### src/rtl/load_store_unit.sv
// MEM-stage sequencer in front of a word-only data RAM: sub-word stores run as
// read-modify-write, loads are lane-extracted and extended, misaligned requests error out.
`timescale 1ns/1ps
module load_store_unit #(
  parameter bit BIG_ENDIAN = 1'b1
) (
  input  logic        clock,
  input  logic        reset_n,
  input  logic        req_valid,
  output logic        req_ready,
  input  logic        req_write,
  input  logic [1:0]  req_size,
  input  logic        req_signed,
  input  logic [31:0] req_addr,
  input  logic [31:0] req_wdata,
  output logic        resp_valid,
  output logic        resp_err,
  output logic [31:0] load_data,
  output logic [31:0] mem_addr,
  output logic [31:0] mem_wdata,
  output logic        mem_write,
  output logic        mem_read,
  input  logic [31:0] mem_rdata
);

  typedef enum logic [1:0] {IDLE, RD, WR, RESP} state_e;

  state_e      state_q, state_d;
  logic [31:0] addr_q, wdata_q, rdata_q, load_data_q;
  logic [1:0]  size_q;
  logic        signed_q, write_q, err_q;

  logic        accept, misalign;
  logic [4:0]  shamt;
  logic [31:0] lane_mask, shifted, load_ext;

  assign accept   = req_valid && (state_q == IDLE);
  assign misalign = (req_size == 2'b11) ||
                    ((req_size == 2'b01) && req_addr[0]) ||
                    ((req_size == 2'b10) && (req_addr[1:0] != 2'b00));

  // Bit offset of the addressed lane; byte k in big-endian sits at 8*(3-k), i.e. 8*~k.
  always_comb begin
    shamt     = '0;
    lane_mask = '1;
    case (size_q)
      2'b00: begin
        shamt     = BIG_ENDIAN ? {~addr_q[1:0], 3'b000} : {addr_q[1:0], 3'b000};
        lane_mask = 32'h0000_00FF << shamt;
      end
      2'b01: begin
        shamt     = BIG_ENDIAN ? {~addr_q[1], 4'b0000} : {addr_q[1], 4'b0000};
        lane_mask = 32'h0000_FFFF << shamt;
      end
      default: begin
        shamt     = '0;
        lane_mask = '1;
      end
    endcase
  end

  assign shifted = mem_rdata >> shamt;

  always_comb begin
    case (size_q)
      2'b00:   load_ext = {{24{signed_q & shifted[7]}}, shifted[7:0]};
      2'b01:   load_ext = {{16{signed_q & shifted[15]}}, shifted[15:0]};
      default: load_ext = mem_rdata;
    endcase
  end

  always_ff @(posedge clock or negedge reset_n) begin
    if (!reset_n) begin
      state_q     <= IDLE;
      addr_q      <= '0;
      wdata_q     <= '0;
      rdata_q     <= '0;
      load_data_q <= '0;
      size_q      <= '0;
      signed_q    <= 1'b0;
      write_q     <= 1'b0;
      err_q       <= 1'b0;
    end else begin
      state_q <= state_d;
      if (accept) begin
        addr_q      <= req_addr;
        wdata_q     <= req_wdata;
        size_q      <= req_size;
        signed_q    <= req_signed;
        write_q     <= req_write;
        err_q       <= misalign;
        load_data_q <= '0;
      end
      if (state_q == RD) begin
        rdata_q <= mem_rdata;
        if (!write_q) load_data_q <= load_ext;
      end
    end
  end

  always_comb begin
    state_d    = state_q;
    req_ready  = 1'b0;
    mem_read   = 1'b0;
    mem_write  = 1'b0;
    resp_valid = 1'b0;
    resp_err   = 1'b0;
    case (state_q)
      IDLE: begin
        req_ready = 1'b1;
        if (req_valid) begin
          if (misalign)                            state_d = RESP;
          else if (req_write && req_size == 2'b10) state_d = WR;
          else                                     state_d = RD;
        end
      end
      RD: begin
        mem_read = 1'b1;
        state_d  = write_q ? WR : RESP;
      end
      WR: begin
        mem_write = 1'b1;
        state_d   = RESP;
      end
      RESP: begin
        resp_valid = 1'b1;
        resp_err   = err_q;
        state_d    = IDLE;
      end
      default: state_d = IDLE;
    endcase
  end

  assign load_data = load_data_q;
  assign mem_addr  = {addr_q[31:2], 2'b00};
  assign mem_wdata = (rdata_q & ~lane_mask) | ((wdata_q << shamt) & lane_mask);

endmodule

### config.mk
export PLATFORM = ihp-sg13g2
export DESIGN_NAME = load_store_unit
export DESIGN_NICKNAME = d
export VERILOG_FILES = /design/src/rtl/load_store_unit.sv
export SDC_FILE = /design/constraint.sdc
export NUM_CORES = 1
export LEC_CHECK = 0
export BUFFER_PORTS_ARGS = -buffer_cell sg13g2_buf_1
export CAP_MARGIN = 20
export CORE_MARGIN = 18
export CORE_UTILIZATION = 55
export CTS_CLUSTER_DIAMETER = 60
export DETAILED_ROUTE_END_ITERATION = 12
export PLACE_DENSITY = 0.95
export REMOVE_ABC_BUFFERS = 1
export SLEW_MARGIN = 20
export SYNTH_ARGS = -nofsm -noshare
export SYNTH_HDL_FRONTEND = slang
export SYNTH_SLANG_ARGS = --single-unit
### constraint.sdc
create_clock -name clock -period 2 [get_ports clock]
set_input_delay 0.2 -clock clock [delete_from_list [all_inputs] [get_ports clock]]
set_output_delay 0.2 -clock clock [all_outputs]
set_load 0.05 [all_outputs]
==> results.cfg <==
[synthesis]
fraction_of_the_yosys_area_taken_by_sequential_cells_pct = 55.6
syn_area_per_cell_um2 = 21.5
postSynthRegisterBits = 135
synth.top_cells.by_area = dfrbpq_1, mux2_1, buf_1, a221oi_1, a21oi_1
ys_warn_count = 1
synth.top_cell.area_share_pct = 55.6
synth_cells = 553
synth_area_mm2 = 0.0119
number_of_library_cell_types_mapped_by_synthesis = 28
synth_area_leader_cell = dfrbpq_1

[timing]
finalHoldWorstSlack_ns = 0.0226
clock-skew-final_ns = 0.0107
fanout_violations = 1
worst_slew_margin_rel_pct = 85.0
worst_slack_ns = 0.0567
min_period_over_period_pct = 97.2
timing.fmax_mhz = 515
number_of_max_slew_violations_in_the_final_report = 0
timing_hold_violations_final = 0
setup_failing_eps_final = 0
period_minus_slack_ns = 1.94
timing_worst_slew_pin_value_ns = 0.375
grt_setup_unrepaired = true

[setup_path]
worstPathArrival_ns = 1.74
path_max_fanout = 8
cp.required_ns = 1.80
cp-end-kind = primary output
critical_path_class = reg2out
rr_startpoint = state_q[0]
start_kind = register
worst_setup_path_startpoint = size_q[0]

[clock_network]
clock_tree_from_tritoncts = built
clock_latency_ns = 0.37
clockRootBuffer = buf_8
max-clock-path-buffers = 3
cts.clk_slew.worst_paths_ns = 0.03
count_of_h_tree_levels_built_during_cts = 5
cts-buffers-inserted = 49
number_of_clock_sinks_seen_by_cts = 135

[detailed_routing]
dr.pass1.iters = 4
drt.antenna.violating_nets = 0
drc_errors = 0
route.final.wire_length_mm = 29.7
detail_route.wl_per_cell_um = 36.1
detail_route.iter0.violations = 403
dr_total_vias = 5527
post_drt_via_cell_ratio = 6.73

[layout]
antennaDiodeCount = 0
final_net_count = 919
syn_to_final_growth_pct = 27.1
commonest_cells_after_routing_fill_and_taps_aside = buf_1, dfrbpq_1, mux2_1
finish.instance_area_mm2 = 0.0151
layout-drive-gt1-share_pct = 9.87
layout_commonest_cell = buf_1

[global_routing]
grt-ovfl-total = 0
grt_usage_pct = 11.8
vias_in_the_first_global_route = 5669
initial_antenna_violation_count = 0
global_route_wire_length_before_repair_mm = 43.8
grt_max_degree = 17

[die]
rows = 38
initial_utilization_pct = 56.6
tapcell.inserted = 0
core_area_mm2 = 0.0210
dieWidth_um = 183
dieHeight_um = 183
area_of_the_die_mm2 = 0.0335
boundaryPins = 204

[placed_design]
preCtsSetupSlack_ns = 0.330
placement.io_buffers = 201
gpl.final_weighted_congestion = 0.560
hpwl_mm = 23.1
placement.cell_area_mm2 = 0.0135

[power_and_ir_drop]
p_leak_nw = 513
ir_drop_mv = 10.4
power_density_mw_per_mm2 = 1070

[min_path]
hold_crit_path_type = in2reg
hold_start = req_wdata[11]

[flow_run]
drv.max_cap_violation_count = 0

[status]
violated_checks = max-fanout violations
run_status = complete, but fails checks
==> area by class of cell <==
type / instances / area, um^2
clock buffer: 49 / 1500
clock inverter: 7 / 38.1
fill: 824 / 5900
inverter: 37 / 201
multi-input combinational: 307 / 4470
sequential: 135 / 6610
tie: 2 / 14.5
timing repair buffer: 284 / 2280
==> cells by family (layout without fill, tap and decap cells) <==
| logic type | count (synthesis) | count (layout) | synth area share (%) |
|---|---|---|---|
| AOI/OAI and AO/OA | 95 | 95 | 9.10 |
| buffers and inverters | 110 | 377 | 6.85 |
| DFF | 135 | 135 | 55.6 |
| muxes | 147 | 147 | 23.7 |
| other | 1 | 2 | 0.0610 |
| and+or+nand+nor | 65 | 65 | 4.71 |
==> worst max-delay path: stages (launching register included) <==
cell and delay, ns:
dfrbpq_1 0.24, or2_2 0.18, nor2_1 0.16, buf_4 0.23
mux2_1 0.21, nor3_1 0.14, a221oi_1 0.09, buf_8 0.13
==> stage by stage <==
step	utilization, %	power, mW	setup TNS [ns]	instances
after floorplan	-	10.7	-108.68	481
after global placement	64.4	12.4	0	763
after detailed placement	64.4	12.7	0	763
after CTS	71.7	16.1	0	819
after global routing	71.9	16.7	-0.0332	821
final	71.9	16.1	0	821
==> Yosys cell counts (all sizes together) <==
cell / n
or2: 3
nor3: 9
and2: 5
nor4: 1
nor2b: 17
or3: 1
a22oi: 16
tielo: 1
a21o: 2
a221oi: 33
o21ai: 13
inv: 37
mux2: 140
mux4: 7
dfrbpq: 135
nor2: 7
a21oi: 31
nand2b: 1
nand3b: 1
nand2: 19
buf: 73
nand4: 1
==> power breakdown <==
group | total (mW) | internal (mW) | switching [mW]
sequential | 6.08 | 5.53 | 0.552
combinational | 6.68 | 2.54 | 4.14
clock | 3.35 | 2.38 | 0.975
total | 16.1 | 10.5 | 5.66
==> routing by layer <==
layer	wire length, um	track usage, %	vias up
Metal1	-	-	2607
Metal2	14600	30.2	2614
Metal3	13100	17.7	300
Metal4	1930	0.645	6
Metal5	23	0	-
==> what timing repair did <==
item                                   CTS  global route
cloned                                   0             0
resized for setup                        2             4
setup buffers                            0             0
endpoints found under the hold margin    0             2
setup endpoints to repair                5            10
hold buffers                             0             2
==> worst paths after layout <==
check                           cells past startpoint            end  slack, ns
worst max-delay path                                7  mem_wdata[26]       0.06
worst min-delay path                                2    wdata_q[11]       0.02
worst max register to register                      7  load_data[21]       0.41
worst min register to register                      2     rdata_q[7]       0.30
max in group asynchronous                           4     addr_q[31]       1.16
min in group asynchronous                           1     addr_q[26]       0.21
==> state kept, by name, summed over array words and instances, names as in the netlist <==
name and count:
load_data 32, write_q 1, size_q 2, err_q 1, wdata_q 32, state_q 2
addr_q 32, signed_q 1, rdata_q 32
Power figures use the tool's default switching activity.
